## src/rtl/spi_slave_if.sv

```systemverilog
// SPI pin bundle plus the fabric-side word interface of the SPI target.
interface spi_slave_if #(
  parameter int WIDTH = 8
);
  logic             SCK;
  logic             SSEL;
  logic             MOSI;
  logic             MISO;
  logic [WIDTH-1:0] tx_data;
  logic [WIDTH-1:0] rx_data;
  logic             rx_valid;
  logic             busy;

  modport slave (
    input  SCK, SSEL, MOSI, tx_data,
    output MISO, rx_data, rx_valid, busy
  );

  modport master (
    output SCK, SSEL, MOSI, tx_data,
    input  MISO, rx_data, rx_valid, busy
  );
endinterface

```

## src/rtl/spi_slave.sv

```systemverilog
// SPI mode-3 target clocked entirely by clk; SCK/SSEL/MOSI are oversampled
// through synchronisers and their edges are detected in the clk domain.
module spi_slave #(
  parameter int WIDTH = 8
) (
  input logic         clk,
  input logic         rst,
  spi_slave_if.slave  bus
);

  localparam int CNT_W = (WIDTH > 2) ? $clog2(WIDTH) : 1;
  localparam logic [CNT_W-1:0] LAST_BIT = CNT_W'(WIDTH - 1);

  logic [2:0]       sck_sync_q, sck_sync_d;
  logic [2:0]       ssel_sync_q, ssel_sync_d;
  logic [1:0]       mosi_sync_q, mosi_sync_d;
  logic [CNT_W-1:0] bit_cnt_q, bit_cnt_d;
  logic [WIDTH-1:0] tx_shift_q, tx_shift_d;
  logic [WIDTH-1:0] rx_shift_q, rx_shift_d;
  logic [WIDTH-1:0] rx_data_q, rx_data_d;
  logic             rx_valid_q, rx_valid_d;
  logic             miso_q, miso_d;
  logic             busy_q, busy_d;

  logic             sck_rise, sck_fall, ssel_start, active, mosi_bit;
  logic [WIDTH-1:0] rx_word;

  // Edges are taken from the two oldest stages so stage 0 absorbs metastability.
  assign sck_rise   = ~sck_sync_q[2] &  sck_sync_q[1];
  assign sck_fall   =  sck_sync_q[2] & ~sck_sync_q[1];
  assign ssel_start =  ssel_sync_q[2] & ~ssel_sync_q[1];
  assign active     = ~ssel_sync_q[1];
  assign mosi_bit   =  mosi_sync_q[1];
  assign rx_word    = {rx_shift_q[WIDTH-2:0], mosi_bit};

  always_comb begin
    sck_sync_d  = {sck_sync_q[1:0], bus.SCK};
    ssel_sync_d = {ssel_sync_q[1:0], bus.SSEL};
    mosi_sync_d = {mosi_sync_q[0], bus.MOSI};
    bit_cnt_d   = bit_cnt_q;
    tx_shift_d  = tx_shift_q;
    rx_shift_d  = rx_shift_q;
    rx_data_d   = rx_data_q;
    rx_valid_d  = 1'b0;
    miso_d      = miso_q;
    busy_d      = active;

    if (ssel_start) begin
      // SCK edges coinciding with frame start are deliberately dropped.
      bit_cnt_d  = '0;
      tx_shift_d = bus.tx_data;
    end else if (active) begin
      if (sck_fall) begin
        miso_d     = tx_shift_q[WIDTH-1];
        tx_shift_d = {tx_shift_q[WIDTH-2:0], 1'b0};
      end
      if (sck_rise) begin
        rx_shift_d = rx_word;
        if (bit_cnt_q == LAST_BIT) begin
          // Word boundary: publish and reload so words can run back to back.
          rx_data_d  = rx_word;
          rx_valid_d = 1'b1;
          bit_cnt_d  = '0;
          tx_shift_d = bus.tx_data;
        end else begin
          bit_cnt_d = bit_cnt_q + CNT_W'(1);
        end
      end
    end else begin
      bit_cnt_d = '0;
      miso_d    = 1'b0;
    end
  end

  always_ff @(posedge clk or posedge rst) begin
    if (rst) begin
      sck_sync_q  <= 3'b111;
      ssel_sync_q <= 3'b111;
      mosi_sync_q <= 2'b00;
      bit_cnt_q   <= '0;
      tx_shift_q  <= '0;
      rx_shift_q  <= '0;
      rx_data_q   <= '0;
      rx_valid_q  <= 1'b0;
      miso_q      <= 1'b0;
      busy_q      <= 1'b0;
    end else begin
      sck_sync_q  <= sck_sync_d;
      ssel_sync_q <= ssel_sync_d;
      mosi_sync_q <= mosi_sync_d;
      bit_cnt_q   <= bit_cnt_d;
      tx_shift_q  <= tx_shift_d;
      rx_shift_q  <= rx_shift_d;
      rx_data_q   <= rx_data_d;
      rx_valid_q  <= rx_valid_d;
      miso_q      <= miso_d;
      busy_q      <= busy_d;
    end
  end

  assign bus.MISO     = miso_q;
  assign bus.rx_data  = rx_data_q;
  assign bus.rx_valid = rx_valid_q;
  assign bus.busy     = busy_q;

endmodule

```

## src/flat_wrapper.sv

```systemverilog
// flat-port wrapper written by rule: the top's interface ports become plain ports
module spi_slave_flat 
#(
  parameter int WIDTH = 8
)
  (clk, rst, bus_SCK, bus_SSEL, bus_MOSI, bus_tx_data, bus_MISO, bus_rx_data, bus_rx_valid, bus_busy);
  spi_slave_if #(.WIDTH(WIDTH)) bus_i ();
  input logic clk;
  input logic rst;
  input wire logic [$bits(bus_i.SCK)-1:0] bus_SCK;
  input wire logic [$bits(bus_i.SSEL)-1:0] bus_SSEL;
  input wire logic [$bits(bus_i.MOSI)-1:0] bus_MOSI;
  input wire logic [$bits(bus_i.tx_data)-1:0] bus_tx_data;
  output wire logic [$bits(bus_i.MISO)-1:0] bus_MISO;
  output wire logic [$bits(bus_i.rx_data)-1:0] bus_rx_data;
  output wire logic [$bits(bus_i.rx_valid)-1:0] bus_rx_valid;
  output wire logic [$bits(bus_i.busy)-1:0] bus_busy;
  assign bus_i.SCK = bus_SCK;
  assign bus_i.SSEL = bus_SSEL;
  assign bus_i.MOSI = bus_MOSI;
  assign bus_i.tx_data = bus_tx_data;
  assign bus_MISO = bus_i.MISO;
  assign bus_rx_data = bus_i.rx_data;
  assign bus_rx_valid = bus_i.rx_valid;
  assign bus_busy = bus_i.busy;
  spi_slave #(.WIDTH(WIDTH)) u_core (.clk(clk), .rst(rst), .bus(bus_i));
endmodule
```

## config.mk

```make
export PLATFORM = asap7
export DESIGN_NAME = spi_slave_flat
export DESIGN_NICKNAME = d
export VERILOG_FILES = /design/src/rtl/spi_slave_if.sv /design/src/rtl/spi_slave.sv /design/src/flat_wrapper.sv
export SDC_FILE = /design/constraint.sdc
export NUM_CORES = 1
export LEC_CHECK = 0
export ABC_AREA = 1
export BUFFER_PORTS_ARGS = -buffer_cell BUFx2_ASAP7_75t_R
export CORE_ASPECT_RATIO = 0.9
export CORE_MARGIN = 1
export CORE_UTILIZATION = 40
export CORNER = WC
export DETAILED_ROUTE_END_ITERATION = 8
export MAX_ROUTING_LAYER = M5
export SKIP_LAST_GASP = 1
export SYNTH_ARGS = -nofsm -noshare
export SYNTH_HDL_FRONTEND = slang
export SYNTH_SLANG_ARGS = --single-unit
```

## constraint.sdc

```tcl
# times in ps, capacitances in fF
create_clock -name clk -period 345 [get_ports clk]
set_input_delay 69 -clock clk [delete_from_list [all_inputs] [get_ports clk]]
set_output_delay 69 -clock clk [all_outputs]
set_load 2 [all_outputs]
```

==> results.ini, run 1 <==
[critical_path]
crit_type=reg2reg
critPathLaunchType=flip-flop
required_ps=399
crit_path_top_delay_cell=DFFASRHQNx1
cpPeakStageDelay_ps=125
crit_arrival_ps=396
path_cells=NAND2x2, BUFx6f, NOR2x2, AND2x6, NOR2x1, AO21x2
critical_path.top_delay_family=simple AND/OR/NAND/NOR gates
path_buf_inv=1
cp_max_fo=6
worstSetupEndpointType=flip-flop

[timing]
relSlewSlack_pct=70.2
period_share_pct=99.3
finalClockSkew_ps=7.64
drv_slew=0
hold_violations=0
setup_viol=0
min_period_ps=343
worstMarginPinSlew_ps=95.5
fmax_mhz=2920
rsz0062_at_grt=yes

[clocking]
clk_latency_ps=79
cts.clk_slew.worst_paths_ps=57
cts-buffers-inserted=5
cts_tree=done
clockBufferDepth=2
cts-root-buf=BUFx2
cts.sinks=37
cts_max_level=2

[logic_synthesis]
synth_ff_type=DFFASRHQNx1
ys_seq_area_share_pct=52.5
yosysTopAreaCell=DFFASRHQNx1
syn-mean-instance-area_um2=0.145
synthArstFlopShare_pct=100
synth_commonest_cells=INVx1, DFFASRHQNx1, NOR2x1, NAND2x1, AO21x1
ys_ff_latch=37
synth_most_common_cell=INVx1
synth.distinct_cells=26
yosys_warnings=1
syn_area_um2=26.7
yosysTopAreaCellShare_pct=52.5
synth.area.top_cells=DFFASRHQNx1, NOR2x1, NAND2x1
syn_inst=184

[detailed_routing]
firstDrtPassIters=2
vias_per_cell=5.04
wl_m2_um=173
wire_per_inst_um=1.22
via_count=1687
drt_first_iter_violations=18
ant_nets=0
m3_length_um=197
drt_wl_total_um=410
wl_m4_um=26
drc_errors=0

[power_and_ir_drop]
p_per_area_nw_per_um2=4880
ir_drop_mv=1.34
power_mw=0.170
p_leak_nw=362

[grt]
grt_max_degree=16
grt_pass1_wl_um=678
grt_pass1_vias=1598
track_usage_pct=6.57
gr-total-overflow=0

[run_status]
status=completed

[cells_and_area]
syn2layout_area_growth_pct=30.7
n_antenna_cell=0
drive_gt1_share_pct=31.2
finalNonFillerCells=335
nNetsFinal=291

[floorplan]
pin_count=24
initial_utilization_pct=41.4
core_area_um2=64.5
die-area_um2=103
num_rows=28
dieWidth_um=10.6
die_h_um=9.75

[worst_hold_path]
min_path_type=in2reg

[flow_run]
maxCapViolations=0

[placement]
io_buffers=23
dp_cells=312
place_hpwl_um=290
routabilityCongestion=0.539

through the flow:
stage               worst slack (ps)  utilization (%)  area (µm²)  TNS (ps)  hold slack (ps)
floorplan                      -53.0                -        28.3      -634             50.1
global placement                6.31             50.8        32.8         0             67.2
detailed placement              5.40             50.8        32.8         0             67.9
CTS                            0.229             52.6        33.9         0             1.52
global route                   -13.7             54.1        34.9      -132             2.93
finish                          2.42             54.1        34.9         0             9.11
final timing paths:
| kind | start | to | slack [ps] | cells after the start |
|---|---|---|---|---|
| hold / removal | bus_tx_data[0] | u_core.tx_shift_q[0] | 9 | 3 |
| hold reg to reg | u_core.ssel_sync_q[0] | u_core.ssel_sync_q[1] | 66 | 1 |
| setup reg to reg | u_core.sck_sync_q[2] | u_core.bus.rx_data[4] | 2 | 6 |
| max in group asynchronous | rst | u_core.sck_sync_q[2] | 209 | 4 |
| setup / recovery | u_core.sck_sync_q[2] | u_core.bus.rx_data[4] | 2 | 6 |
| min in group asynchronous | rst | u_core.rx_shift_q[1] | 23 | 3 |
worst reg2reg max path: cells and delay by family (launching register included):
kind	cells	stage delay (ps)
buffers and inverters	1	36
flip-flops	1	125
AO/OA/AOI/OAI	1	25
AND/OR/NAND/NOR	4	131
cell type report:
type | count | area [µm²]
well taps | 56 | 1.63
clock buffers | 5 | 0.365
multi-input cells | 100 | 10.3
repair buffers | 55 | 4.68
inverters | 42 | 2.06
flip-flops and latches | 37 | 14.0
clock inverters | 3 | 0.262
tie cells | 37 | 1.62
fillers | 367 | 29.6
cells by family after synthesis:
kind of cell	after synthesis	share of synthesized area, %
DFF	37	52.5
other	1	0.164
AOI/OAI and AO/OA	33	12.8
and+or+nand+nor	66	24.4
buffers and inverters	47	10.2
cell usage in the layout, fill, tap and decap left out, types with 2 or more instances in the layout:
cell type / instances
INVx3: 2
AO21x1: 15
DFFASRHQNx1: 37
TIEHIx1: 37
NOR2x1: 29
AO21x2: 2
OAI21x1: 9
AOI21x1: 3
INVx1: 37
BUFx3: 3
NAND2x2: 8
NOR2x2: 5
BUFx6f: 8
INVx4: 2
NAND2x1: 20
BUFx2: 48
INVx2: 2
report_power, final:
part	total [mW]	internal, mW	leakage (nW)	switching [mW]
logic	0.0386	0.0167	277	0.0217
registers	0.0807	0.0759	76.1	0.00471
clock network	0.0509	0.0155	8.96	0.0354
state kept, by name, summed over array words and instances (netlist names), 2 cells and up:
signal and count:
u_core.bus.rx_data 8, u_core.tx_shift_q 8, u_core.rx_shift_q 7, u_core.bit_cnt_q 3
u_core.sck_sync_q 3, u_core.ssel_sync_q 3, u_core.mosi_sync_q 2
repair_timing:
action / CTS / global route
resized for setup: 2 / 7
setup buffers: 2 / 4
pin swaps: 2 / 2
setup endpoints to repair: 9 / 19
hold buffers: 4 / 3
hold endpoints to repair: 14 / 3
gates cloned: 0 / 2
per-layer routing:
metal | vias up | part of all wire [%] | global-route usage [%]
M7 | - | 0 | -
M6 | 0 | 0 | -
M5 | 0 | 2.9 | 1.72
M4 | 22 | 6.3 | 2.10
M3 | 57 | 48 | 9.44
M2 | 913 | 42 | 11.6
M1 | 695 | - | -
Note: power is estimated with default switching activity, not from simulation.
==> inputs of run 2 (changes only) <==
--- a/config.mk
+++ b/config.mk
@@ -13,6 +13,7 @@
 export CORNER = WC
 export DETAILED_ROUTE_END_ITERATION = 8
 export MAX_ROUTING_LAYER = M5
+export REMOVE_ABC_BUFFERS = 1
 export SKIP_LAST_GASP = 1
 export SYNTH_ARGS = -nofsm -noshare
 export SYNTH_HDL_FRONTEND = slang
==> constraint.sdc (replaced) <==
# times in ps, capacitances in fF
create_clock -name clk -period 345 [get_ports clk]
set_input_delay 69 -clock clk [delete_from_list [all_inputs] [get_ports clk]]
set_output_delay 69 -clock clk [all_outputs]
set_load 0.5 [all_outputs]
==> results.ini, run 2 (synthesis gave the netlist of run 1 again) <==
[floorplan]
die-area_um2=103  ; unchanged
initial_utilization_pct=41.4  ; unchanged
num_rows=28  ; unchanged
core_area_um2=64.5  ; unchanged
dieWidth_um=10.6  ; unchanged
pin_count=24  ; unchanged
die_h_um=9.75  ; unchanged

[timing]
finalClockSkew_ps=7.88  ; +0.241 ps
worstMarginPinSlew_ps=182  ; +86.8 ps
period_share_pct=99.1  ; -0.21 points
tns_ps=0  ; unchanged
rsz0062_at_grt=yes
worst_slack_ps=3.14  ; +0.727 ps
relSlewSlack_pct=43.0  ; -27 points
drv_slew=0  ; unchanged
setup_viol=0  ; unchanged
fmax_mhz=2930  ; +0.21%
min_period_ps=342  ; -0.727 ps
hold_violations=0  ; unchanged

[critical_path]
critPathLaunchType=flip-flop
crit_arrival_ps=393  ; -4 ps
cp_max_fo=8  ; +2
required_ps=396  ; -3 ps
crit_type=reg2reg
worstSetupEndpointType=flip-flop

[detailed_routing]
drt_wl_total_um=380  ; -7.3%
ant_nets=0  ; unchanged
firstDrtPassIters=3  ; +1
drt_first_iter_violations=38  ; +20
drc_errors=0  ; unchanged
via_count=1621  ; -3.9%
vias_per_cell=4.96  ; -1.6%
wire_per_inst_um=1.16  ; -5.0%

[placement]
dp_slack_ps=5.05  ; -0.345 ps
routabilityCongestion=0.593  ; +10%
place_hpwl_um=279  ; -3.9%
io_buffers=23  ; unchanged
dp_cells=311  ; -0.32%
placed_area_um2=32.6  ; -0.44%

[clocking]
cts_max_level=2  ; unchanged
cts.sinks=37  ; unchanged
cts_tree=done
cts-root-buf=BUFx2
cts.clk_slew.worst_paths_ps=51  ; -6 ps
cts-buffers-inserted=5  ; unchanged
clockBufferDepth=2  ; unchanged
clk_latency_ps=78  ; about the same
cts_resized=0  ; -2

[cells_and_area]
n_antenna_cell=0  ; unchanged
syn2layout_area_growth_pct=27.6
drive_gt1_share_pct=28.0  ; -3.1 points
final_common_cell=BUFx2
nNetsFinal=283  ; -2.7%
finalNonFillerCells=327  ; -2.4%
final_cell_mix=BUFx2, INVx1, DFFASRHQNx1, TIEHIx1, NOR2x1
final_area_um2=34.1  ; -2.4%

[grt]
grt_pass1_vias=1559  ; -2.4%
track_usage_pct=6.54  ; -0.030 points
grt_pass1_wl_um=673  ; -0.74%
gr-total-overflow=0  ; unchanged
grt_max_degree=26  ; +10

[power_and_ir_drop]
p_leak_nw=338  ; -6.6%
ir_drop_mv=1.87  ; +40%
p_per_area_nw_per_um2=5320  ; +9.1%

[run_status]
status=completed

[worst_hold_path]
min_path_type=in2reg

[flow_run]
maxCapViolations=0  ; unchanged

## run 2: cell types whose count changed in the layout (fill, tap and decap cells not counted), sizes merged
cell,delta
INV,-3
AND2,-1
BUF,-4
## run 2: area by class of cell
class | count | area (µm²)
clock buffers | 8 | 0.846
tie cells | 37 | 1.62
multi-input cells | 99 | 9.91
well taps | 56 | 1.63
flip-flops and latches | 37 | 14.0
repair buffers | 48 | 3.97
inverters | 42 | 2.06
fillers | 386 | 30.4
## run 2: timing repair
| action | 4_1_cts | 5_1_grt |
|---|---|---|
| hold buffers | 3 | 1 |
| setup endpoints to repair | 4 | 7 |
| setup buffers | 3 | 1 |
| endpoints found under the hold margin | 3 | 1 |
| pin swaps | 0 | 0 |
| cloned | 0 | 0 |
## run 2: power by group
| part | switching (mW) | leakage, nW | internal (mW) | total [mW] |
|---|---|---|---|---|
| clock network | 0.0317 | 14.1 | 0.0327 | 0.0644 |
| registers | 0.00436 | 76.1 | 0.0759 | 0.0803 |
| logic | 0.0208 | 248 | 0.0154 | 0.0364 |
## run 2: metrics by stage
step                      power [mW]  utilization, %  hold WS, ps
after global placement         0.118            50.6         67.3
after detailed placement       0.118            50.6         67.6
after CTS                      0.183            52.6         4.93
after floorplan                0.110               -         50.1
after global routing           0.188            52.8       0.0567
final                          0.181            52.8         10.0
## run 2: path summary, 6_finish.rpt
kind                                 startpoint               endpoint  slack (ps)  cells after the start
max reg2reg                u_core.sck_sync_q[1]   u_core.tx_shift_q[4]           3                      8
max                        u_core.sck_sync_q[1]   u_core.tx_shift_q[4]           3                      8
min                                     bus_SCK   u_core.sck_sync_q[0]          10                      2
min in group asynchronous                   rst  u_core.mosi_sync_q[0]          24                      2
min reg2reg                u_core.sck_sync_q[0]   u_core.sck_sync_q[1]          62                      1
max in group asynchronous                   rst  u_core.bus.rx_data[4]         203                      3
## run 2: worst max-delay path: stages, from the launching register on
cell	delay [ps]
DFFASRHQNx1	112
INVx4	25
NAND2x2	27
INVx4	19
AOI21x1	23
AOI21x1	26
BUFx6f	38
OAI21x1	26
NAND2x2	17
## run 2: per-layer routing
layer  part of all wire (%)  wire [µm]  up-vias  GRT usage [%]
M3                       47        179       51           9.47
M5                      3.2         12        0           1.64
M4                      7.1         27       19           2.10
M7                        0          0        -              -
M2                       42        161      873           11.5
M6                        0          0        0              -
M1                        -          -      678              -
==> inputs of run 3 (changes only) <==
--- a/config.mk
+++ b/config.mk
@@ -12,6 +12,7 @@
 export CORE_UTILIZATION = 40
 export CORNER = WC
 export DETAILED_ROUTE_END_ITERATION = 8
+export GPL_ROUTABILITY_DRIVEN = 0
 export MAX_ROUTING_LAYER = M5
 export REMOVE_ABC_BUFFERS = 1
 export SKIP_LAST_GASP = 1
==> constraint.sdc (replaced) <==
# times in ps, capacitances in fF
create_clock -name clk -period 410 [get_ports clk]
set_input_delay 82 -clock clk [delete_from_list [all_inputs] [get_ports clk]]
set_output_delay 82 -clock clk [all_outputs]
set_load 0.5 [all_outputs]
==> results.ini, run 3 (synthesis gave the netlist of run 1 again) <==
[critical_path]
critPathLaunchType=flip-flop
worstSetupEndpointType=flip-flop
path_cells=INVx8, NOR2x2, INVx2, OAI21x1, OAI21x1, NAND2x1, NAND2x2
required_ps=461  ; +65 ps
critical_path.top_delay_family=flip-flops
path_buf_inv=2  ; -1
crit_arrival_ps=443  ; +50 ps
critPathMostFrequentCell=OAI21x1
crit_path_top_delay_cell=DFFASRHQNx1
cp_max_fo=7  ; -1
crit_type=reg2reg
cpPeakStageDelay_ps=149  ; +37 ps

[placement]
place_hpwl_um=281  ; +0.97%
io_buffers=23  ; unchanged
dp_cells=302  ; -2.9%

[timing]
tns_ps=0  ; unchanged
relSlewSlack_pct=41.6  ; -1.4 points
fmax_mhz=2550  ; -13%
period_share_pct=95.7  ; -3.4 points
setup_viol=0  ; unchanged
min_period_ps=392  ; +50.5 ps
rsz0062_at_grt=yes
drv_slew=0  ; unchanged
hold_violations=0  ; unchanged
finalClockSkew_ps=8.87  ; +0.988 ps
worstMarginPinSlew_ps=187  ; +4.56 ps

[clocking]
cts_tree=done
cts.sinks=37  ; unchanged
cts-root-buf=BUFx2
cts-buffers-inserted=5  ; unchanged
cts.clk_slew.worst_paths_ps=56  ; +5 ps
cts_max_level=2  ; unchanged
clk_latency_ps=79  ; about the same
clockBufferDepth=2  ; unchanged

[worst_hold_path]
min_path_type=in2reg

[cells_and_area]
drive_gt1_share_pct=24.8  ; -3.2 points
n_antenna_cell=0  ; unchanged
nNetsFinal=270  ; -4.6%
syn2layout_area_growth_pct=22.1
final_cell_mix=INVx1, BUFx2, DFFASRHQNx1, TIEHIx1, NOR2x1
finalNonFillerCells=314  ; -4.0%

[floorplan]
die-area_um2=103  ; unchanged
pin_count=24  ; unchanged
core_area_um2=64.5  ; unchanged
dieWidth_um=10.6  ; unchanged
die_h_um=9.75  ; unchanged
num_rows=28  ; unchanged
initial_utilization_pct=41.4  ; unchanged

[detailed_routing]
via_count=1565  ; -3.5%
drt_first_iter_violations=5  ; -87%
firstDrtPassIters=2  ; -1
drt_wl_total_um=378  ; -0.53%
wire_per_inst_um=1.20  ; +3.6%
drc_errors=0  ; unchanged
vias_per_cell=4.98  ; +0.54%
ant_nets=0  ; unchanged

[flow_run]
maxCapViolations=0  ; unchanged

[grt]
grt_pass1_vias=1513  ; -3.0%
grt_max_degree=27  ; +3.8%
grt_pass1_wl_um=663  ; -1.5%
gr-total-overflow=0  ; unchanged
track_usage_pct=6.53  ; -0.0066 points

[power_and_ir_drop]
p_leak_nw=304  ; -10%
p_per_area_nw_per_um2=4380  ; -18%
power_mw=0.143  ; -21%
ir_drop_mv=1.07  ; -42%

[run_status]
status=completed

## run 3: cell types whose count changed in the layout (fill, tap and decap cells not counted)
cell / delta
BUFx10: -2
BUFx2: -9
BUFx3: +1
BUFx6f: -6
BUFx8: +1
INVx3: +1
INVx4: +1
NAND2x1: -1
NAND2x2: +1
## run 3: worst paths after layout
check                                 startpoint               endpoint  slack [ps]  cells past startpoint
setup / recovery           u_core.ssel_sync_q[1]   u_core.tx_shift_q[5]          18                      7
hold / removal                          bus_MOSI  u_core.mosi_sync_q[0]          18                      2
setup reg to reg           u_core.ssel_sync_q[1]   u_core.tx_shift_q[5]          18                      7
hold reg to reg            u_core.mosi_sync_q[0]  u_core.mosi_sync_q[1]          66                      1
max in group asynchronous                    rst  u_core.bus.rx_data[0]         243                      3
min in group asynchronous                    rst  u_core.bus.rx_data[2]          38                      2
## run 3: final cells by class
cell class,instances,area (µm²)
fillers,381,31.9
flip-flops and latches,37,14.0
multi-input cells,99,9.97
repair buffers,35,2.60
inverters,42,2.06
well taps,56,1.63
tie cells,37,1.62
clock buffers,6,0.539
clock inverters,2,0.160
## run 3: report_power, final
| part | leakage, nW | internal, mW | switching (mW) |
|---|---|---|---|
| combinational | 217 | 0.0112 | 0.0168 |
| sequential | 76.1 | 0.0639 | 0.00394 |
| clock | 10.5 | 0.0181 | 0.0285 |
| total | 304 | 0.0931 | 0.0493 |
## run 3: repair_timing
| item | in CTS | in global routing |
|---|---|---|
| setup buffers | 0 | 1 |
| endpoints found under the setup margin | 0 | 8 |
| hold buffers | 3 | 0 |
| gates resized for setup | 0 | 1 |
| endpoints found under the hold margin | 3 | 0 |
## run 3: routing by layer
metal  up-vias  global-route usage (%)  wire (µm)
M6           0                       -          0
M2         839                    11.5        162
M4          19                    2.02         26
M5           0                    1.92         12
M1         652                       -          -
M3          55                    9.33        177
M7           -                       -          0
## run 3: metrics by stage
| stage | area (µm²) | hold slack [ps] | setup slack [ps] | utilization [%] |
|---|---|---|---|---|
| global placement | 31.6 | 67.5 | 27.3 | 48.9 |
| detailed placement | 31.6 | 68.4 | 17.4 | 48.9 |
| global route | 32.6 | 9.51 | -0.435 | 50.5 |
| floorplan | 27.6 | 63.1 | -17.3 | - |
| CTS | 32.5 | 14.4 | 10.4 | 50.3 |
| finish | 32.6 | 18.4 | 17.7 | 50.5 |
